This run uses the IHP SG13G2 PDK with a modified .lib file. The gates' delay, capacitance and power values were changed, so the results differ from those of the original IHP SG13G2. The other PDK files (.lef, .gds, wire RC) are unchanged.

$ cat config.mk
export PLATFORM = ihp-sg13g2
export DESIGN_NAME = motor_host
export DESIGN_NICKNAME = d
export VERILOG_FILES = /design/src/rtl/motor_host.sv
export SDC_FILE = /design/constraint.sdc
export NUM_CORES = 1
export LEC_CHECK = 0
export BUFFER_PORTS_ARGS = -buffer_cell sg13g2_buf_1
export CAP_MARGIN = 20
export CORE_MARGIN = 22
export CORE_UTILIZATION = 32
export CTS_CLUSTER_SIZE = 8
export DETAILED_ROUTE_END_ITERATION = 16
export GPL_TIMING_DRIVEN = 0
export HOLD_SLACK_MARGIN = 0.08
export LIB_FILES = /design/modified/sg13g2_stdcell_typ_1p20V_25C.lib
export PLACE_DENSITY = 0.45
export SLEW_MARGIN = 10
export SYNTH_ARGS = -nofsm -noshare
export SYNTH_HDL_FRONTEND = slang
export SYNTH_SLANG_ARGS = --single-unit
export TNS_END_PERCENT = 30
$ cat constraint.sdc
create_clock -name clk -period 3.2 [get_ports clk]
set_input_delay 0.64 -clock clk [delete_from_list [all_inputs] [get_ports clk]]
set_output_delay 0.64 -clock clk [all_outputs]
set_load 0.01 [all_outputs]
$ cat src/rtl/motor_host.sv
// motor_host: host master for the motor peripheral tagged write/report pair.
// Ports: cmd_* from CPU, mot_* to peripheral, rep_* from peripheral,
// odo1/odo2 signed odometers, tag_err/timeout_err sticky flags (err_clr).
module motor_host #(
  parameter int TIMEOUT = 1000,
  parameter int ODO_W   = 32
) (
  input  logic                    clk,
  input  logic                    rst,
  input  logic                    cmd_valid,
  output logic                    cmd_ready,
  input  logic [23:0]             cmd_data,
  input  logic                    odo_clr,
  output logic [3:0]              mot_ctrl,
  output logic [23:0]             mot_data,
  output logic                    mot_wr,
  input  logic [3:0]              rep_ctrl,
  input  logic [23:0]             rep_data,
  input  logic                    rep_wr,
  output logic signed [ODO_W-1:0] odo1,
  output logic signed [ODO_W-1:0] odo2,
  output logic                    tag_err,
  output logic                    timeout_err,
  input  logic                    err_clr
);

  localparam int WD_W = $clog2(TIMEOUT + 1);

  typedef enum logic [1:0] {
    S_IDLE,
    S_ISSUE,
    S_WAIT
  } state_e;

  state_e            state_q, state_d;
  logic [3:0]        tag_q, tag_d;
  logic [3:0]        mot_ctrl_q, mot_ctrl_d;
  logic [23:0]       mot_data_q, mot_data_d;
  logic              mot_wr_q, mot_wr_d;
  logic [1:0]        cur_dir_q, cur_dir_d;
  logic [11:0]       last1_q, last1_d;
  logic [11:0]       last2_q, last2_d;
  logic [ODO_W-1:0]  odo1_q, odo1_d;
  logic [ODO_W-1:0]  odo2_q, odo2_d;
  logic              tag_err_q, tag_err_d;
  logic              to_err_q, to_err_d;
  logic              rep_wr_d_q, rep_wr_d_d;
  logic [WD_W-1:0]   wdog_q, wdog_d;

  logic              is_ovf, is_ack, is_bad, to_hit;
  logic [11:0]       dl1, dl2;
  logic [ODO_W-1:0]  dl1_x, dl2_x;

  always_comb begin
    state_d    = state_q;
    tag_d      = tag_q;
    mot_ctrl_d = mot_ctrl_q;
    mot_data_d = mot_data_q;
    mot_wr_d   = 1'b0;
    cur_dir_d  = cur_dir_q;
    last1_d    = last1_q;
    last2_d    = last2_q;
    odo1_d     = odo1_q;
    odo2_d     = odo2_q;
    wdog_d     = wdog_q;
    rep_wr_d_d = rep_wr;
    to_hit     = 1'b0;

    // Report fields are valid the cycle after rep_wr.
    is_ovf = rep_wr_d_q && (rep_ctrl == 4'hF);
    is_ack = rep_wr_d_q && (state_q == S_WAIT)
             && (rep_ctrl == mot_ctrl_q);
    is_bad = rep_wr_d_q && (state_q == S_WAIT)
             && !is_ovf && !is_ack;

    dl1   = rep_data[11:0] - last1_q;
    dl2   = rep_data[23:12] - last2_q;
    dl1_x = {{(ODO_W-12){1'b0}}, dl1};
    dl2_x = {{(ODO_W-12){1'b0}}, dl2};

    unique case (state_q)
      S_IDLE: begin
        if (cmd_valid) begin
          state_d    = S_ISSUE;
          mot_wr_d   = 1'b1;
          mot_ctrl_d = tag_q;
          mot_data_d = cmd_data;
        end
      end
      S_ISSUE: begin
        state_d = S_WAIT;
        wdog_d  = '0;
        tag_d   = (tag_q == 4'd14) ? 4'd0 : tag_q + 4'd1;
      end
      S_WAIT: begin
        wdog_d = wdog_q + 1'b1;
        if (is_ack) begin
          state_d   = S_IDLE;
          cur_dir_d = {mot_data_q[23], mot_data_q[11]};
        end else if (wdog_q == WD_W'(TIMEOUT)) begin
          state_d = S_IDLE;
          to_hit  = 1'b1;
        end
      end
      default: state_d = S_IDLE;
    endcase

    // Delta uses the direction in force before this report.
    if (is_ovf || is_ack) begin
      odo1_d  = cur_dir_q[0] ? odo1_q + dl1_x : odo1_q - dl1_x;
      odo2_d  = cur_dir_q[1] ? odo2_q + dl2_x : odo2_q - dl2_x;
      // The peripheral zeroes its counters on an accepted write.
      last1_d = is_ack ? 12'd0 : rep_data[11:0];
      last2_d = is_ack ? 12'd0 : rep_data[23:12];
    end

    if (odo_clr) begin
      odo1_d = '0;
      odo2_d = '0;
    end

    tag_err_d = (tag_err_q && !err_clr) || is_bad;
    to_err_d  = (to_err_q && !err_clr) || to_hit;
  end

  always_ff @(posedge clk or posedge rst) begin
    if (rst) begin
      state_q    <= S_IDLE;
      tag_q      <= '0;
      mot_ctrl_q <= '0;
      mot_data_q <= '0;
      mot_wr_q   <= 1'b0;
      cur_dir_q  <= '0;
      last1_q    <= '0;
      last2_q    <= '0;
      odo1_q     <= '0;
      odo2_q     <= '0;
      tag_err_q  <= 1'b0;
      to_err_q   <= 1'b0;
      rep_wr_d_q <= 1'b0;
      wdog_q     <= '0;
    end else begin
      state_q    <= state_d;
      tag_q      <= tag_d;
      mot_ctrl_q <= mot_ctrl_d;
      mot_data_q <= mot_data_d;
      mot_wr_q   <= mot_wr_d;
      cur_dir_q  <= cur_dir_d;
      last1_q    <= last1_d;
      last2_q    <= last2_d;
      odo1_q     <= odo1_d;
      odo2_q     <= odo2_d;
      tag_err_q  <= tag_err_d;
      to_err_q   <= to_err_d;
      rep_wr_d_q <= rep_wr_d_d;
      wdog_q     <= wdog_d;
    end
  end

  assign cmd_ready   = (state_q == S_IDLE);
  assign mot_ctrl    = mot_ctrl_q;
  assign mot_data    = mot_data_q;
  assign mot_wr      = mot_wr_q;
  assign odo1        = odo1_q;
  assign odo2        = odo2_q;
  assign tag_err     = tag_err_q;
  assign timeout_err = to_err_q;

endmodule

$ cat ihp-sg13g2_excerpts/config.mk
# Excerpt of ihp-sg13g2/config.mk
# A value set with ?= is a default, which the design's own settings replace.
export DONT_USE_CELLS += \
sg13g2_lgcp_1 \
sg13g2_sighold \
sg13g2_slgcp_1 \
sg13g2_dfrbp_2
export CORE_MARGIN ?= 17.5
export PLACE_DENSITY ?= 0.65
export MIN_ROUTING_LAYER    ?= Metal2
export MAX_ROUTING_LAYER    ?= Metal5
$ cat ihp-sg13g2_excerpts/tech.lef
# Excerpt of ihp-sg13g2/lef/sg13g2_tech.lef
LAYER Metal2
  TYPE ROUTING ;
  DIRECTION VERTICAL ;
  PITCH 0.48 ;
  WIDTH 0.20 ;
END Metal2
LAYER Metal3
  TYPE ROUTING ;
  DIRECTION HORIZONTAL ;
  PITCH 0.42 ;
  WIDTH 0.20 ;
END Metal3
LAYER Metal4
  TYPE ROUTING ;
  DIRECTION VERTICAL ;
  PITCH 0.48 ;
  WIDTH 0.20 ;
END Metal4
LAYER Metal5
  TYPE ROUTING ;
  DIRECTION HORIZONTAL ;
  PITCH 0.42 ;
  WIDTH 0.20 ;
END Metal5
# Excerpt of ihp-sg13g2/lef/sg13g2_stdcell.lef
SITE CoreSite
  CLASS CORE ;
  SIZE 0.48 BY 3.78 ;
END CoreSite
$ cat ihp-sg13g2_excerpts/setRC.tcl
# Excerpt of ihp-sg13g2/setRC.tcl
# Resistance in kohm and capacitance in pF, per um of wire. Final timing uses extracted values instead.
set_layer_rc -layer Metal2 -resistance 2.53519E-03 -capacitance 1.69121E-04
set_layer_rc -layer Metal3 -resistance 1.54329E-03 -capacitance 1.82832E-04
set_layer_rc -layer Metal4 -resistance 6.31424E-04 -capacitance 1.66454E-04
set_layer_rc -layer Metal5 -resistance 6.84051E-04 -capacitance 8.57431E-05
set_wire_rc -signal -resistance 2.07259E-03 -capacitance 1.73072E-04
set_wire_rc -clock -resistance 2.48603E-03 -capacitance 1.44812E-04
$ cat ihp-sg13g2_excerpts/modified/cells.lib
/* modified .lib (not the original values) */
/* An excerpt, not the whole library; the values are the modified ones that the flow read. It holds,
   for a selection of cell families, the type with the most instances after synthesis of the first
   run. Some cells of the worst setup path after synthesis of the first run are included. Some of
   that path's arcs have their delay table, with only the index points near the path's slews and
   loads. Where several tables fit an arc's edges, the slowest sets its delay; tables that set no
   delay on this path are left out. The other tables are samples, cut to their first index points.
   Other cells, attributes and tables are omitted. */
/* /design/modified/sg13g2_stdcell_typ_1p20V_25C.lib (modified) */
library (sg13g2_stdcell_typ_1p20V_25C) {
  delay_model : table_lookup;
  capacitive_load_unit (1,pf);
  leakage_power_unit : "1pW";
  time_unit : "1ns";
  voltage_unit : "1V";
  nom_voltage : 1.2;
  power_lut_template (POWER_7x7ds1) {
    variable_1 : input_transition_time;
    variable_2 : total_output_net_capacitance;
  }
  lu_table_template (TIMING_DELAY_7x7ds1) {
    variable_1 : input_net_transition;
    variable_2 : total_output_net_capacitance;
  }
  power_lut_template (passive_POWER_7x1ds1) {
    variable_1 : input_transition_time;
  }
  cell (sg13g2_a21oi_1) {
    area : 9.072;
    cell_leakage_power : 259.863;
    pin (Y) {
      direction : "output";
      function : "!((A1*A2)+B1)";
      max_capacitance : 0.3;
      timing () {
        related_pin : "B1";
        timing_sense : negative_unate;
        timing_type : combinational;
        when : "(A1 * !A2)";
        cell_rise (TIMING_DELAY_7x7ds1) {
          index_1 ("0.0186, 0.0966");
          index_2 ("0.001, 0.0234");
          values ( \
            "0.0274361, 0.110287", \
            "0.044314, 0.132134" \
          );
        }
      }
    }
    pin (A1) {
      direction : "input";
      capacitance : 0.00241114;
      rise_capacitance : 0.00238874;
      fall_capacitance : 0.00243354;
    }
    pin (A2) {
      direction : "input";
      capacitance : 0.00243959;
      rise_capacitance : 0.00247666;
      fall_capacitance : 0.00240253;
    }
    pin (B1) {
      direction : "input";
      capacitance : 0.00230263;
      rise_capacitance : 0.00235904;
      fall_capacitance : 0.00224623;
    }
  }
  cell (sg13g2_and2_1) {
    area : 9.072;
    cell_leakage_power : 345.401;
    pin (X) {
      direction : "output";
      function : "(A*B)";
      max_capacitance : 0.3;
      timing () {
        related_pin : "A";
        timing_sense : positive_unate;
        timing_type : combinational;
        cell_rise (TIMING_DELAY_7x7ds1) {
          index_1 ("0.0186, 0.0966, 0.174");
          index_2 ("0.001, 0.0234");
          values ( \
            "0.0636456, 0.129679", \
            "0.0945477, 0.161515", \
            "0.114827, 0.182587" \
          );
        }
      }
    }
    pin (A) {
      direction : "input";
      capacitance : 0.00216118;
      rise_capacitance : 0.00216271;
      fall_capacitance : 0.00215963;
    }
    pin (B) {
      direction : "input";
      capacitance : 0.0021557;
      rise_capacitance : 0.00220107;
      fall_capacitance : 0.00211033;
    }
  }
  cell (sg13g2_buf_1) {
    area : 7.2576;
    cell_leakage_power : 208.499;
    pin (X) {
      direction : "output";
      function : "A";
      max_capacitance : 0.3;
      timing () {
        related_pin : "A";
        timing_sense : positive_unate;
        timing_type : combinational;
        cell_rise (TIMING_DELAY_7x7ds1) {
          index_1 ("0.0186, 0.0966");
          index_2 ("0.001, 0.0234");
          values ( \
            "0.0323056, 0.0749548", \
            "0.0539333, 0.0969982" \
          );
        }
      }
    }
    pin (A) {
      direction : "input";
      capacitance : 0.00233129;
      rise_capacitance : 0.00236151;
      fall_capacitance : 0.00230107;
    }
  }
  cell (sg13g2_dfrbpq_1) {
    area : 48.9888;
    cell_leakage_power : 760.669;
    pin (Q) {
      direction : "output";
      function : "IQ";
      max_capacitance : 0.3;
      timing () {
        related_pin : "CLK";
        timing_sense : non_unate;
        timing_type : rising_edge;
        cell_rise (TIMING_DELAY_7x7ds1) {
          index_1 ("0.0186, 0.0966");
          index_2 ("0.001, 0.0234, 0.039");
          values ( \
            "0.135991, 0.192754, 0.230439", \
            "0.168678, 0.225941, 0.263727" \
          );
        }
      }
    }
    pin (CLK) {
      direction : "input";
      capacitance : 0.00246502;
      rise_capacitance : 0.00264272;
      fall_capacitance : 0.00225769;
      internal_power () {
        rise_power (passive_POWER_7x1ds1) {
          index_1 ("0.0186, 0.0966, 0.174");
          values ( \
            "0.00972118, 0.00938124, 0.00940447" \
          );
        }
      }
    }
    pin (D) {
      direction : "input";
      capacitance : 0.00126346;
      rise_capacitance : 0.00125448;
      fall_capacitance : 0.00127245;
    }
    pin (RESET_B) {
      direction : "input";
      capacitance : 0.00452713;
      rise_capacitance : 0.00453597;
      fall_capacitance : 0.00451976;
    }
    ff (IQ,IQN) {
      clear : "RESET_B'";
      clocked_on : "CLK";
      next_state : "D";
    }
  }
  cell (sg13g2_inv_1) {
    area : 5.4432;
    cell_leakage_power : 73.0837;
    pin (Y) {
      direction : "output";
      function : "!(A)";
      max_capacitance : 0.3;
      timing () {
        related_pin : "A";
        timing_sense : negative_unate;
        timing_type : combinational;
        cell_rise (TIMING_DELAY_7x7ds1) {
          index_1 ("0.0186, 0.0966, 0.174");
          index_2 ("0.001, 0.0234, 0.039");
          values ( \
            "0.0141896, 0.0585789, 0.0884145", \
            "0.027485, 0.0878915, 0.118916", \
            "0.0341269, 0.111111, 0.145754" \
          );
        }
      }
    }
    pin (A) {
      direction : "input";
      capacitance : 0.00255203;
      rise_capacitance : 0.00259809;
      fall_capacitance : 0.00250598;
    }
  }
  cell (sg13g2_mux2_1) {
    area : 18.144;
    cell_leakage_power : 418.776;
    pin (X) {
      direction : "output";
      function : "(!S*A0)+(S*A1)";
      max_capacitance : 0.3;
      timing () {
        related_pin : "S";
        timing_sense : negative_unate;
        timing_type : combinational;
        when : "(A0 * !A1)";
        cell_fall (TIMING_DELAY_7x7ds1) {
          index_1 ("0.0186, 0.0966, 0.174");
          index_2 ("0.001, 0.0234");
          values ( \
            "0.115044, 0.169888", \
            "0.142753, 0.197538", \
            "0.160411, 0.215097" \
          );
        }
      }
    }
    pin (A0) {
      direction : "input";
      capacitance : 0.00208541;
      rise_capacitance : 0.00211726;
      fall_capacitance : 0.00205356;
    }
    pin (A1) {
      direction : "input";
      capacitance : 0.00216346;
      rise_capacitance : 0.00219518;
      fall_capacitance : 0.00213174;
    }
    pin (S) {
      direction : "input";
      capacitance : 0.00378773;
      rise_capacitance : 0.00382244;
      fall_capacitance : 0.00375302;
    }
  }
  cell (sg13g2_nand2_1) {
    area : 7.2576;
    cell_leakage_power : 127.556;
    pin (Y) {
      direction : "output";
      function : "!(A*B)";
      max_capacitance : 0.3;
    }
    pin (A) {
      direction : "input";
      capacitance : 0.00285707;
      rise_capacitance : 0.00289836;
      fall_capacitance : 0.00281578;
    }
    pin (B) {
      direction : "input";
      capacitance : 0.00294834;
      rise_capacitance : 0.00306507;
      fall_capacitance : 0.0028316;
    }
  }
  cell (sg13g2_nand4_1) {
    area : 10.8864;
    pin (Y) {
      direction : "output";
      function : "!(A*B*C*D)";
      max_capacitance : 0.3;
      timing () {
        related_pin : "B";
        timing_sense : negative_unate;
        timing_type : combinational;
        cell_fall (TIMING_DELAY_7x7ds1) {
          index_1 ("0.0966, 0.174, 0.3294");
          index_2 ("0.001, 0.0234");
          values ( \
            "0.0679731, 0.196857", \
            "0.0808752, 0.218116", \
            "0.0995176, 0.25678" \
          );
        }
      }
    }
    pin (A) {
      direction : "input";
      capacitance : 0.00284232;
      rise_capacitance : 0.00287345;
      fall_capacitance : 0.00281118;
    }
    pin (B) {
      direction : "input";
      capacitance : 0.00298024;
      rise_capacitance : 0.00307591;
      fall_capacitance : 0.00288455;
    }
    pin (C) {
      direction : "input";
      capacitance : 0.00299878;
      rise_capacitance : 0.00310704;
      fall_capacitance : 0.00289052;
    }
    pin (D) {
      direction : "input";
      capacitance : 0.00296935;
      rise_capacitance : 0.00309006;
      fall_capacitance : 0.00284865;
    }
  }
  cell (sg13g2_nor2_1) {
    area : 7.2576;
    cell_leakage_power : 206.48;
    pin (Y) {
      direction : "output";
      function : "!(A+B)";
      max_capacitance : 0.3;
      internal_power () {
        related_pin : "B";
        rise_power (POWER_7x7ds1) {
          index_1 ("0.0186, 0.0966");
          index_2 ("0.001, 0.0234, 0.039");
          values ( \
            "0.00139557, 0.0016566, 0.00165816", \
            "0.00134345, 0.00149835, 0.00152054" \
          );
        }
      }
    }
    pin (A) {
      direction : "input";
      capacitance : 0.00249336;
      rise_capacitance : 0.00246999;
      fall_capacitance : 0.00251673;
    }
    pin (B) {
      direction : "input";
      capacitance : 0.00239363;
      rise_capacitance : 0.00245407;
      fall_capacitance : 0.00233318;
    }
  }
  cell (sg13g2_nor3_1) {
    area : 9.072;
    pin (Y) {
      direction : "output";
      function : "!(A+B+C)";
      max_capacitance : 0.3;
      timing () {
        related_pin : "B";
        timing_sense : negative_unate;
        timing_type : combinational;
        cell_fall (TIMING_DELAY_7x7ds1) {
          index_1 ("0.0186, 0.0966");
          index_2 ("0.001, 0.0234");
          values ( \
            "0.0276338, 0.0775788", \
            "0.0560856, 0.124649" \
          );
        }
      }
    }
    pin (A) {
      direction : "input";
      capacitance : 0.002469;
      rise_capacitance : 0.00243551;
      fall_capacitance : 0.00250249;
    }
    pin (B) {
      direction : "input";
      capacitance : 0.00247825;
      rise_capacitance : 0.00247037;
      fall_capacitance : 0.00248614;
    }
    pin (C) {
      direction : "input";
      capacitance : 0.00237698;
      rise_capacitance : 0.00244047;
      fall_capacitance : 0.0023135;
    }
  }
  cell (sg13g2_o21ai_1) {
    area : 9.072;
    cell_leakage_power : 244.415;
    pin (Y) {
      direction : "output";
      function : "!((A1+A2)*B1)";
      max_capacitance : 0.3;
      timing () {
        related_pin : "B1";
        timing_sense : negative_unate;
        timing_type : combinational;
        when : "(!A1 * A2)";
        cell_rise (TIMING_DELAY_7x7ds1) {
          index_1 ("0.0186, 0.0966");
          index_2 ("0.001, 0.0234");
          values ( \
            "0.0296188, 0.117365", \
            "0.056491, 0.166399" \
          );
        }
      }
    }
    pin (A1) {
      direction : "input";
      capacitance : 0.00340527;
      rise_capacitance : 0.00349882;
      fall_capacitance : 0.00331171;
    }
    pin (A2) {
      direction : "input";
      capacitance : 0.00337401;
      rise_capacitance : 0.00356282;
      fall_capacitance : 0.0031852;
    }
    pin (B1) {
      direction : "input";
      capacitance : 0.00324173;
      rise_capacitance : 0.00333262;
      fall_capacitance : 0.00315084;
    }
  }
  cell (sg13g2_or3_1) {
    area : 12.7008;
    cell_leakage_power : 186.542;
    pin (X) {
      direction : "output";
      function : "(A+B+C)";
      max_capacitance : 0.3;
      timing () {
        related_pin : "A";
        timing_sense : positive_unate;
        timing_type : combinational;
        cell_rise (TIMING_DELAY_7x7ds1) {
          index_1 ("0.0186, 0.0966, 0.174");
          index_2 ("0.001, 0.0234");
          values ( \
            "0.0426072, 0.08725", \
            "0.0695917, 0.114495", \
            "0.0879377, 0.133562" \
          );
        }
      }
    }
    pin (A) {
      direction : "input";
      capacitance : 0.00264611;
      rise_capacitance : 0.00265691;
      fall_capacitance : 0.00263533;
    }
    pin (B) {
      direction : "input";
      capacitance : 0.00257818;
      rise_capacitance : 0.00261567;
      fall_capacitance : 0.0025407;
    }
    pin (C) {
      direction : "input";
      capacitance : 0.00245114;
      rise_capacitance : 0.00254938;
      fall_capacitance : 0.00235292;
    }
  }
  cell (sg13g2_xnor2_1) {
    area : 14.5152;
    cell_leakage_power : 329.156;
    pin (Y) {
      direction : "output";
      function : "!(A^B)";
      max_capacitance : 0.3;
      timing () {
        related_pin : "A";
        timing_sense : non_unate;
        timing_type : combinational;
        cell_rise (TIMING_DELAY_7x7ds1) {
          index_1 ("0.0186, 0.0966, 0.174");
          index_2 ("0.001, 0.0234");
          values ( \
            "0.0397092, 0.136083", \
            "0.0598146, 0.159566", \
            "0.0723045, 0.179848" \
          );
        }
      }
      internal_power () {
        related_pin : "B";
        rise_power (POWER_7x7ds1) {
          index_1 ("0.0186, 0.0966");
          index_2 ("0.001, 0.0234");
          values ( \
            "0.00763647, 0.00760474", \
            "0.00731277, 0.00746412" \
          );
        }
      }
    }
    pin (A) {
      direction : "input";
      capacitance : 0.00427256;
      rise_capacitance : 0.00429778;
      fall_capacitance : 0.00424734;
    }
    pin (B) {
      direction : "input";
      capacitance : 0.00386712;
      rise_capacitance : 0.0038833;
      fall_capacitance : 0.00385093;
    }
  }
}
Results with the modified .lib:
Yosys cells after proc, flatten, opt, wreduce, memory -nomap -nowiden
Index checks and enable logic that the tools add are counted.
{ "word_totals": {"reg_bits": 138, "output_inout_bits": 96, "word_cells": 68} }
{ "op_classes": {"addsub": 8, "eq_ne": 8, "mux": 19, "n_reduce_logical": 19} }
{ "ops": {"columns": ["operator", "n"], "rows": [
  ["$mux 32", 6],
  ["$add 32x12->32", 2],
  ["$sub 32x12->32", 2],
  ["$mux 12", 2],
  ["$sub 12x12->12", 2],
  ["$pmux 10 s2", 1],
  ["$add 10x1->10 const B", 1],
  ["$eq 10x10->1 const B", 1],
  ["$eq 4x4->1 const B", 2],
  ["$logic_and 1x1->1", 7],
  ["$mux 2", 3],
  ["$pmux 2 s3", 1],
  ["$reduce_and 2->1", 3],
  ["$mux 1", 5],
  ["$add 4x1->4 const B", 1],
  ["$eq 4x4->1", 1],
  ["$mux 4", 1],
  ["$reduce_bool 2->1", 2],
  ["$logic_not 1->1", 3],
  ["$logic_or 1x1->1", 3],
  ["$ne 3x2->1 const B", 1],
  ["$eq 2x1->1 const B", 1],
  ["$eq 2x2->1 const B", 1],
  ["$logic_not 2->1", 1],
  ["$ne 2x2->1 const B", 1]
]} }

Depth between registers and ports, before layout
Gate-level depths: netlist of the first run.
{ "logic_depth": {"word_depth": 6, "ltp_mapped": 24, "mapped_depth_nobuf": 16} }

Worst setup path after synthesis of the first run
OpenSTA, ideal clock, no wires.
{ "synth_path": {"path_type": "input to register", "from": "input rep_data[2]", "to": "register odo1_q[31], in the netlist odo1[31]", "setup_time_ns": 0.104, "t_arrival_ns": 2.500, "required_time_ns": 3.096, "setup_slack_ns": 0.596, "stages": 23, "path_buffers": 7, "path_cell_list": "buf_2 > nor2b_1 > buf_2 > nor3_1 > o21ai_1 > nand4_1 > nand3_1 > buf_1 > mux2_1 > a221oi_1 > buf_2 > nand2_1 > o21ai_1 > buf_2 > mux2_1 > o21ai_1 > buf_1 > o21ai_1 > a21oi_1 > buf_2 > nand4_1 > o21ai_1 > mux2_1"} }
{ "synth_via": {"elab_chain_len": 5} }
{ "synth_lines": {"columns": ["item", "line", "text"], "rows": [
  ["start, declared", "18", "input logic [23:0] rep_data,"],
  ["$sub 12x12->12 (*)", "76", "dl1 = rep_data[11:0] - last1_q;"],
  ["$sub 32x12->32 or $add 32x12->32 (tied branches)", "110", "odo1_d = cur_dir_q[0] ? odo1_q + dl1_x : odo1_q - dl1_x;"],
  ["$mux 32 (*)", "110", null],
  ["$mux 32 (*)", "109", "if (is_ovf || is_ack) begin"],
  ["$mux 32 (*)", "117", "if (odo_clr) begin"],
  ["end signal, assigned", "151", "odo1_q <= odo1_d;"],
  ["end, declared", "43", "logic [ODO_W-1:0] odo1_q, odo1_d;"]
]} }
Mark *: on every way between the ends. The rest lies on a longest branch, timed or not. The select of a mux whose other input is x is not followed.
A chain may end at the register's enable or synchronous reset.

Final worst setup path of the first run
{ "layout_path": {"from": "input rep_data[12]", "to": "register odo2_q[31], in the netlist odo2[31]"} }
{ "layout_via": {"elab_chain_len": 5} }
{ "layout_lines": {"columns": ["item", "line", "text"], "rows": [
  ["$sub 12x12->12 (*)", "77", "dl2 = rep_data[23:12] - last2_q;"],
  ["$sub 32x12->32 or $add 32x12->32 (tied branches)", "111", "odo2_d = cur_dir_q[1] ? odo2_q + dl2_x : odo2_q - dl2_x;"],
  ["$mux 32 (*)", "111", null],
  ["$mux 32 (*)", "109", null],
  ["$mux 32 (*)", "117", null],
  ["end signal, assigned", "152", "odo2_q <= odo2_d;"],
  ["end, declared", "44", "logic [ODO_W-1:0] odo2_q, odo2_d;"]
]} }
Marks and branches as above.

Cells and area after synthesis of the first run, for the excerpt's cell types
{ "synth_cell_usage": {"columns": ["cell", "n", "area_um2"], "rows": [
  ["nor2_1", 156, 1132.2],
  ["dfrbpq_1", 138, 6760.5],
  ["nand2_1", 133, 965.3],
  ["a21oi_1", 107, 970.7],
  ["buf_1", 103, 747.5],
  ["o21ai_1", 100, 907.2],
  ["xnor2_1", 79, 1146.7],
  ["mux2_1", 58, 1052.4],
  ["inv_1", 50, 272.2],
  ["nor3_1", 42, 381.0],
  ["nand4_1", 39, 424.6],
  ["and2_1", 35, 317.5],
  ["or3_1", 23, 292.1],
  ["other types (25)", 410, 4617.0],
  ["all cells", 1473, 19986.8]
]} }

Worst setup path after synthesis of the first run, arc by arc
OpenSTA, ideal clock, no wires.
{ "synth_path_start": {"path_type": "input to register", "port_arrival_ns": 0.6400} }
{ "synth_path_arcs": {"columns": ["cell", "pins", "edges", "input_slew_ns", "load_pF", "arc_delay_ns"], "rows": [
  ["buf_2", "A->X", "rise->rise", 0.0000, 0.0178, 0.0473],
  ["nor2b_1", "B_N->Y", "rise->rise", 0.0306, 0.0027, 0.0881],
  ["buf_2", "A->X", "rise->rise", 0.0474, 0.0171, 0.0616],
  ["nor3_1", "B->Y", "rise->fall", 0.0307, 0.0033, 0.0375],
  ["o21ai_1", "A1->Y", "fall->rise", 0.0376, 0.0114, 0.1662],
  ["nand4_1", "B->Y", "rise->fall", 0.1671, 0.0029, 0.0912],
  ["nand3_1", "B->Y", "fall->rise", 0.0614, 0.0024, 0.0343],
  ["buf_1", "A->X", "rise->rise", 0.0247, 0.0229, 0.0758],
  ["mux2_1", "S->X", "rise->fall", 0.0662, 0.0024, 0.1353],
  ["a221oi_1", "B2->Y", "fall->rise", 0.0282, 0.0027, 0.0784],
  ["buf_2", "A->X", "rise->rise", 0.0648, 0.0198, 0.0697],
  ["nand2_1", "B->Y", "rise->fall", 0.0344, 0.0159, 0.0724],
  ["o21ai_1", "A1->Y", "fall->rise", 0.0715, 0.0027, 0.1114],
  ["buf_2", "A->X", "rise->rise", 0.0769, 0.0191, 0.0728],
  ["mux2_1", "S->X", "rise->fall", 0.0337, 0.0032, 0.1257],
  ["o21ai_1", "B1->Y", "fall->rise", 0.0298, 0.0024, 0.0390],
  ["buf_1", "A->X", "rise->rise", 0.0779, 0.0228, 0.0906],
  ["o21ai_1", "A1->Y", "rise->fall", 0.0661, 0.0043, 0.0875],
  ["a21oi_1", "B1->Y", "fall->rise", 0.0563, 0.0027, 0.0422],
  ["buf_2", "A->X", "rise->rise", 0.0348, 0.0237, 0.0641],
  ["nand4_1", "C->Y", "rise->fall", 0.0387, 0.0032, 0.0721],
  ["o21ai_1", "B1->Y", "fall->rise", 0.0571, 0.0038, 0.0553],
  ["mux2_1", "S->X", "rise->fall", 0.0898, 0.0013, 0.1410]
]} }
{ "synth_capture": {"t_arrival_ns": 2.4996, "required_time_ns": 3.0959, "setup_slack_ns": 0.5963} }

Results with the modified .lib:
==> reports/qor.txt, run 1 <==
RSZ-0062 raised after global routing: false
Int Pwr: 5.62 mW
Overflow after GRT: 0
Failing checks: max-fanout violations
Max-Cap Viols: 0
Clock Latency Late Sink: 240 ps
Fillers: 4067
# nets final: 1813
Bufs on Longest Clock Path: 3
Sum Neg Setup Slack: 0 ps
Fmax: 344 MHz
Via count: 10900
Detail-routed via count per cell: 6.21
Core box area: 61300 µm²
1st-pass router iterations: 4
Vias in the first global route: 11200
Final Hold Fails: 0
I/O pin count: 154
CP arrival: 3040 ps
H-tree lvl count: 5
Root buf cell: buf_8
Post-route ant nets: 0
Mapped Area: 20000 µm²
Die ar.: 86400 µm²
Cell Pwr Density: 350 nW/µm²
Pins over their fanout limit: 1
CP top delay family: compound AO/OA/AOI/OAI gates
Relative slew slack: 0.765
Routed Wire Length: 51.2 mm
Crit path required time: 3330 ps
Initial Util: 0.326
Most common cell after layout, fill and taps aside: buf_1
CP Class: input pin to register
CTS buffer count: 49
Logic pwr share: 0.362
Most frequent cells in the layout: buf_1 (334), nor2_1 (156), dfrbpq_1 (138), nand2_1 (133), a21oi_1 (107)
R2R Path End: odo2[31]$_DFFE_PP0P_
Dpl hpwl: 41.4 mm
Status: finished, violations left
CP Cell Sequence: buf_8, buf_1, nand2b_1, a221oi_1, buf_8, buf_1, o21ai_1, o21ai_1, a221oi_1, xor2_1, xor2_1, nor2_2, nor4_2, a221oi_1, buf_4, o21ai_1, a21o_1, buf_1, a21oi_1, buf_1, or4_1, o21ai_1, mux2_1
Synth Area per Inst: 13.6 µm²
Syn-to-layout area delta: 16.2%
Die W: 294 µm
Slowest CP cell: o21ai_1
Final Util: 0.379
Switch Pwr: 2.51 mW
Post-route DRC: 0
Sink Count: 138
R2R setup slack: 540 ps
Cells after Synth: 1473
Seq/Total Area, Yosys: 0.338
CTS tree: done
Finish-stage setup viols: 0
Largest net degree at the start of global routing: 17
Post-synthesis cell type count: 38
Part of the power in registers: 0.336
Cell Rows: 65
First-pass GRT wire length: 77.6 mm
Clk slew on worst S/H paths: 20 ps
Max incr delay on CP: 230 ps
Hold Crit Depth: 2
Tap cells: 0
ANT cells: 0
GRT Overall Usage: 0.0784
Count of pins over their slew limit: 0
Initial drt markers: 534
Ys Warns: 1
Worst slew pin tran: 588 ps
Ratio of cells with drive above 1 in the final layout: 0.0522
DIE HEIGHT: 294 µm
R2r worst-path depth: 23
CP startpoint: rep_data[12]
Port-buffer cells: 147
CP startpoint kind: input pin
Post-CTS Hold Buffers: 0
HP Class: register to register
Source of the worst hold timing path: last1_q[11]$_DFFE_PP0P_
Max IR drop VDD: 12.5 mV
Hold EP: last1_q[11]$_DFFE_PP0P_
Routed length per instance: 29.0 µm
CP Buf/Inv Count: 7
Tcrit/Tclk final: 0.909
Minimum clock period: 2910 ps
Switching share of power: 0.309
Initial antenna violation count: 0
P_leak: 4840 nW
CP Max Fanout: 8
Clock share of power: 0.303
R2R Path Start: last2_q[0]$_DFFE_PP0P_
CTS resizes: 0
Setup Buffers After CTS: 0
Nature of the critical path endpoint: register
Global placement routability congestion: 0.531
Final Skew: 6.95 ps
Synthesis-stage register bit count: 138
Syn Nets: 1531
kinds of logic (layout without fill, tap and decap cells):
logic type / Yosys count / in the layout / synth area share
AOI/OAI and AO/OA: 289 / 289 / 0.147
DFF: 138 / 138 / 0.338
buffers and inverters: 178 / 468 / 0.0701
muxes: 60 / 60 / 0.0546
xor gates and xnor gates: 100 / 100 / 0.0726
and+or+nand+nor: 708 / 708 / 0.317
through the flow:
stage / cell area [µm²] / power, mW / hold WS [ps] / worst slack, ps / cells
5_1_grt: 23200 / 8.67 / 238 / 47.4 / 1763
6_report: 23200 / 8.13 / 230 / 291 / 1763
3_5_place_dp: 21700 / 5.69 / 228 / 36.1 / 1704
4_1_cts: 23200 / 8.19 / 232 / 298 / 1763
3_3_place_gp: 21100 / 5.59 / 227 / 2.78 / 1620
2_1_floorplan: 20000 / 4.84 / 218 / 596 / 1473
layout make-up:
class                      count  area, µm²  area share
multi-input combinational   1157      11800       0.509
sequential                   138       6760       0.291
timing repair buffer         231       1680      0.0722
clock buffer                  49       1500      0.0648
buffer                       127       1120      0.0483
inverter                      51        279      0.0120
clock inverter                10       54.4     0.00234
state kept, by name (all words and copies together), names as in the netlist, 2 cells and up:
name and flops:
state_q 2, wdog_q 10, last1_q 12, odo1 32
tag_q 4, mot_ctrl 4, odo2 32, cur_dir_q 2
last2_q 12, mot_data 24
worst reg2reg max path, stage by stage, from the launching register on:
cell	delay, ps
dfrbpq_1	160
buf_8	50
buf_1	90
nand2b_1	70
a221oi_1	130
buf_8	70
buf_1	90
o21ai_1	100
o21ai_1	180
a221oi_1	110
xor2_1	130
xor2_1	160
nor2_2	50
nor4_2	130
a221oi_1	50
buf_4	60
o21ai_1	230
a21o_1	110
buf_1	70
a21oi_1	40
buf_1	100
or4_1	140
o21ai_1	120
mux2_1	150
cells in the mapped netlist, drive strengths merged:
master,count,area share
a21oi,108,0.049
a21o,37,0.024
inv,51,0.014
a221oi,28,0.020
nor2,158,0.058
nand3,70,0.032
nor4,30,0.017
nand2,133,0.048
nand4,39,0.021
and3,14,0.0089
nor2b,53,0.025
a22oi,16,0.0087
buf,127,0.056
and4,6,0.0044
nor3,42,0.019
or4,10,0.0074
and2,35,0.016
mux2,60,0.055
xor2,21,0.015
dfrbpq,138,0.34
nand2b,63,0.029
or3,25,0.016
or2,19,0.0088
xnor2,79,0.057
nand3b,11,0.0070
o21ai,100,0.045
power by group through the flow:
stage	registers, mW	logic (mW)	clock network (mW)
after floorplan	2.75	2.10	0
after global placement	2.76	2.83	0
after detailed placement	2.74	2.96	0
after CTS	2.74	2.96	2.49
after global routing	2.78	3.31	2.58
final	2.73	2.94	2.46
how the worst max path moves through the flow:
stage,endpoint,slack [ps],cells after the start
after CTS,odo2[31]$_DFFE_PP0P_,300,23
after floorplan,odo1[31]$_DFFE_PP0P_,600,23
after global routing,odo2[22]$_DFFE_PP0P_,50,21
after global placement,odo2[8]$_DFFE_PP0P_,3,2
final,odo2[31]$_DFFE_PP0P_,290,23
after detailed placement,odo2[31]$_DFFE_PP0P_,40,23
routing by layer:
| layer | up-vias | routed length [µm] | share of wire | global-route usage |
|---|---|---|---|---|
| Metal1 | 5757 | - | - | - |
| Metal2 | 5030 | 26700 | 0.52 | 0.188 |
| Metal3 | 155 | 23500 | 0.46 | 0.131 |
| Metal4 | 0 | 967 | 0.019 | 0.000754 |
| Metal5 | - | 0 | 0 | 0 |
No activity file was read; power rests on OpenSTA's default activity.
==> run 2: changes to the inputs <==
--- a/config.mk
+++ b/config.mk
@@ -9,6 +9,7 @@
 export CAP_MARGIN = 20
 export CORE_MARGIN = 22
 export CORE_UTILIZATION = 32
+export CTS_BUF_LIST = sg13g2_buf_16
 export CTS_CLUSTER_SIZE = 8
 export DETAILED_ROUTE_END_ITERATION = 16
 export GPL_TIMING_DRIVEN = 0
Results with the modified .lib:
==> reports/qor.txt, run 2 (same netlist as run 1, synthesis figures left out) <==
Max-Cap Viols: 0
Vias in the first global route: 11200
Logic pwr share: 0.322
Failing checks: max-fanout violations
Clock Latency Late Sink: 180 ps
Crit path capture: odo2[31]$_DFFE_PP0P_
Max IR drop VDD: 5.45 mV
Count of pins over their slew limit: 0
Routed length per instance: 29.1 µm
Syn-to-layout area delta: 19.8%
Initial antenna violation count: 0
1st-pass router iterations: 4
Fmax: 337 MHz
Crit path required time: 3280 ps
Critical path depth: 23
CP startpoint: rep_data[12]
# nets final: 1813
Switch Pwr: 2.63 mW
Post-CTS Hold Buffers: 0
GRT Overall Usage: 0.0785
Cell Pwr Density: 382 nW/µm²
Relative slew slack: 0.766
H-tree lvl count: 5
Post-route ant nets: 0
Detail-routed via count per cell: 6.18
Clk slew on worst S/H paths: 10 ps
CTS buffer count: 49
CTS resizes: 0
DIE HEIGHT: 294 µm
Root buf cell: buf_16
CP Class: input pin to register
CP startpoint kind: input pin
R2R Path Start: last2_q[0]$_DFFE_PP0P_
Ratio of cells with drive above 1 in the final layout: 0.0522
Clock share of power: 0.380
RSZ-0062 raised after global routing: false
Dpl hpwl: 41.4 mm
Initial drt markers: 571
Final Hold Fails: 0
Minimum clock period: 2970 ps
CP Cell Sequence: buf_8, buf_1, nand2b_1, a221oi_1, buf_8, buf_1, o21ai_1, o21ai_1, a221oi_1, xor2_1, xor2_1, nor2_2, nor4_2, a221oi_1, buf_4, o21ai_1, a21o_1, buf_1, a21oi_1, buf_1, or4_1, o21ai_1, mux2_1
Nature of the critical path endpoint: register
Via count: 10900
CP top delay family: compound AO/OA/AOI/OAI gates
Routed Wire Length: 51.3 mm
Most common cell after layout, fill and taps aside: buf_1
Sum Neg Setup Slack: 0 ps
R2R setup slack: 540 ps
ANT cells: 0
R2r worst-path depth: 23
Sink Count: 138
First-pass GRT wire length: 77.8 mm
Port-buffer cells: 147
Hold Crit Depth: 2
Global placement routability congestion: 0.531
Bufs on Longest Clock Path: 3
CP Max Fanout: 8
Fillers: 4023
I/O pin count: 154
PnR Total Power: 9.15 mW
Setup Buffers After CTS: 0
Part of the power in registers: 0.298
Max incr delay on CP: 230 ps
Post-route DRC: 0
Most frequent cells in the layout: buf_1 (334), nor2_1 (156), dfrbpq_1 (138), nand2_1 (133), a21oi_1 (107)
Overflow after GRT: 0
CP Buf/Inv Count: 7
Cell Rows: 65
Core box area: 61300 µm²
R2R Path End: odo2[31]$_DFFE_PP0P_
HP Class: register to register
Die ar.: 86400 µm²
P_leak: 4790 nW
Slowest CP cell: o21ai_1
Initial Util: 0.326
Finish-stage setup viols: 0
Worst slew pin tran: 587 ps
CTS tree: done
Die W: 294 µm
Pins over their fanout limit: 1
Tcrit/Tclk final: 0.927
Final Skew: 3.80 ps
Largest net degree at the start of global routing: 17
Tap cells: 0
Final worst slack: 233 ps
Int Pwr: 6.51 mW
Pre-CTS setup slack: 36.1 ps
CP arrival: 3040 ps
Status: finished, violations left
Switching share of power: 0.288
-- run 2: power by group through the flow --
stage	clock, mW	combinational, mW	sequential [mW]
after floorplan	0	2.10	2.75
after detailed placement	0	2.96	2.74
after global placement	0	2.83	2.76
after global routing	3.61	3.31	2.78
final	3.48	2.94	2.73
after CTS	3.51	2.96	2.74
-- run 2: worst min-delay path, delay by kind of cell, from the launching register on --
kind / cells / cell delay [ps]
compound gates: 1 / 30
flops: 1 / 150
simple gates: 1 / 20
-- run 2: through the flow --
stage	cell area (µm²)	utilization	cells	hold slack [ps]
global route	23900	0.390	1763	237
finish	23900	0.390	1763	230
CTS	23900	0.390	1763	231
global placement	21100	0.343	1620	227
floorplan	20000	-	1473	218
detailed placement	21700	0.353	1704	228
-- run 2: area by class of cell --
type                            instances  area, µm²  area share
Multi-Input combinational cell       1157      11800       0.494
Sequential cell                       138       6760       0.282
Clock buffer                           49       2220      0.0928
Timing Repair Buffer                  231       1680      0.0700
Buffer                                127       1120      0.0468
Inverter                               51        279      0.0117
Clock inverter                         10       54.4     0.00227
-- run 2: how the worst min path moves through the flow --
stage	end	slack, ps	from
CTS	last2_q[11]$_DFFE_PP0P_	230	last2_q[11]$_DFFE_PP0P_
global placement	last2_q[11]$_DFFE_PP0P_	230	last2_q[11]$_DFFE_PP0P_
detailed placement	last2_q[11]$_DFFE_PP0P_	230	last2_q[11]$_DFFE_PP0P_
global route	last2_q[11]$_DFFE_PP0P_	240	last2_q[11]$_DFFE_PP0P_
finish	last2_q[11]$_DFFE_PP0P_	230	last2_q[11]$_DFFE_PP0P_
floorplan	last1_q[11]$_DFFE_PP0P_	220	last1_q[11]$_DFFE_PP0P_
-- run 2: routing by layer --
| metal | track usage | vias up | wire (µm) |
|---|---|---|---|
| Metal5 | 0 | - | 0 |
| Metal4 | 0.000754 | 0 | 978 |
| Metal3 | 0.131 | 143 | 23500 |
| Metal2 | 0.189 | 4997 | 26700 |
| Metal1 | - | 5759 | - |
==> run 3: changes to the inputs <==
--- a/config.mk
+++ b/config.mk
@@ -7,6 +7,8 @@
 export LEC_CHECK = 0
 export BUFFER_PORTS_ARGS = -buffer_cell sg13g2_buf_1
 export CAP_MARGIN = 20
+export CELL_PAD_IN_SITES_DETAIL_PLACEMENT = 0
+export CELL_PAD_IN_SITES_GLOBAL_PLACEMENT = 2
 export CORE_MARGIN = 22
 export CORE_UTILIZATION = 32
 export CTS_BUF_LIST = sg13g2_buf_16
@@ -15,7 +17,7 @@
 export GPL_TIMING_DRIVEN = 0
 export HOLD_SLACK_MARGIN = 0.08
 export LIB_FILES = /design/modified/sg13g2_stdcell_typ_1p20V_25C.lib
-export PLACE_DENSITY = 0.45
+export PLACE_DENSITY = 0.68
 export SLEW_MARGIN = 10
 export SYNTH_ARGS = -nofsm -noshare
 export SYNTH_HDL_FRONTEND = slang
Results with the modified .lib:
==> reports/qor.txt, run 3 (same netlist as run 1, synthesis figures left out) <==
Max-Cap Viols: 0
Cell Pwr Density: 385 nW/µm²
Int Pwr: 6.51 mW
Failing checks: max-fanout violations
Post-CTS Hold Buffers: 0
HP Class: register to register
Post-placement cell count: 1702
Worst slew pin tran: 677 ps
Die ar.: 86400 µm²
Non-filler instance count after layout: 1761
Clock share of power: 0.378
Part of the power in registers: 0.297
Final worst slack: 188 ps
Tap cells: 0
Die W: 294 µm
Finish-stage setup viols: 0
Clk slew on worst S/H paths: 10 ps
Detail-routed via count per cell: 6.26
GRT Overall Usage: 0.0816
Post-route DRC: 0
Vias in the first global route: 11300
Port-buffer cells: 147
Core box area: 61300 µm²
Count of pins over their slew limit: 0
CP arrival: 3100 ps
Final Util: 0.390
1st-pass router iterations: 4
Bufs on Longest Clock Path: 3
I/O pin count: 154
Multi-input gate area: 11800 µm²
# nets final: 1811
FF/Latch Area: 6760 µm²
Crit path required time: 3290 ps
Sink Count: 138
Initial Util: 0.326
Pins over their fanout limit: 1
Routed Wire Length: 53.4 mm
Cell Rows: 65
CP Class: input pin to register
Most common cell after layout, fill and taps aside: buf_1
Minimum clock period: 3010 ps
Sum Neg Setup Slack: 0 ps
CTS buffer count: 49
Logic pwr share: 0.325
RSZ-0062 raised after global routing: false
Routed length per instance: 30.3 µm
Most frequent cells in the layout: buf_1 (332), nor2_1 (156), dfrbpq_1 (138), nand2_1 (133), a21oi_1 (107)
Via count: 11000
Root buf cell: buf_16
Switching share of power: 0.293
CP Max Fanout: 8
Largest net degree at the start of global routing: 17
Setup Buffers After CTS: 0
Status: finished, violations left
Initial drt markers: 511
Dpl hpwl: 42.5 mm
Syn-to-layout area delta: 19.7%
Ratio of cells with drive above 1 in the final layout: 0.0522
CTS tree: done
Switch Pwr: 2.70 mW
Overflow after GRT: 0
Final Skew: 27.7 ps
Max IR drop VDD: 6.34 mV
CTS resizes: 0
Fillers: 4023
Pre-CTS setup slack: 4.31 ps
H-tree lvl count: 5
Fmax: 332 MHz
CP startpoint kind: input pin
Global placement routability congestion: 0.530
Clock Latency Late Sink: 200 ps
DIE HEIGHT: 294 µm
Initial antenna violation count: 0
P_leak: 4800 nW
Post-route ant nets: 0
Nature of the critical path endpoint: register
ANT cells: 0
Final Hold Fails: 0
Relative slew slack: 0.730
First-pass GRT wire length: 80.5 mm
Tcrit/Tclk final: 0.941
[run 3: per-stage QoR]
stage / cell area [µm²] / hold slack, ps / total power, mW
after floorplan: 20000 / 218 / 4.84
after global placement: 21100 / 225 / 5.63
after detailed placement: 21600 / 229 / 5.75
after CTS: 23900 / 233 / 9.27
after global routing: 23900 / 250 / 9.74
final: 23900 / 229 / 9.22
[run 3: critical path, stage by stage]
cell and delay, ps:
buf_8 40, buf_1 80, nand2b_1 80, a221oi_1 120
buf_8 70, buf_1 100, o21ai_1 100, o21ai_1 230
a221oi_1 120, xor2_1 120, xor2_1 150, nor2_2 50
nor4_2 140, a221oi_1 40, buf_4 60, o21ai_1 200
a21oi_2 80, o21ai_1 310, nor2_2 110, o21ai_1 120
and3_1 140
[run 3: layout make-up]
| cell class | instances | area share |
|---|---|---|
| multi-input combinational | 1157 | 0.494 |
| clock inverter | 10 | 0.00227 |
| sequential | 138 | 0.283 |
| buffer | 127 | 0.0469 |
| clock buffer | 49 | 0.0929 |
| timing repair buffer | 229 | 0.0695 |
| inverter | 51 | 0.0117 |
[run 3: final timing paths]
kind	startpoint	endpoint	slack, ps	cells after the start
max	rep_data[12]	odo2[22]$_DFFE_PP0P_	190	21
min	last2_q[11]$_DFFE_PP0P_	last2_q[11]$_DFFE_PP0P_	230	2
max reg2reg	last2_q[0]$_DFFE_PP0P_	odo2[22]$_DFFE_PP0P_	500	21
min reg2reg	last2_q[11]$_DFFE_PP0P_	last2_q[11]$_DFFE_PP0P_	230	2
max in group asynchronous	rst	last2_q[11]$_DFFE_PP0P_	1990	6
min in group asynchronous	rst	odo2[8]$_DFFE_PP0P_	830	4
[run 3: routing by layer]
metal	up-vias	wire, µm	global-route usage
Metal2	5120	28400	0.201
Metal5	-	6	0
Metal4	2	917	0.000352
Metal1	5744	-	-
Metal3	160	24100	0.132
[run 3: power by group through the flow]
stage	sequential (mW)	combinational, mW	clock (mW)
5_1_grt	2.79	3.36	3.60
3_3_place_gp	2.76	2.87	0
4_1_cts	2.75	3.01	3.51
6_report	2.74	3.00	3.48
2_1_floorplan	2.75	2.10	0
3_5_place_dp	2.74	3.00	0
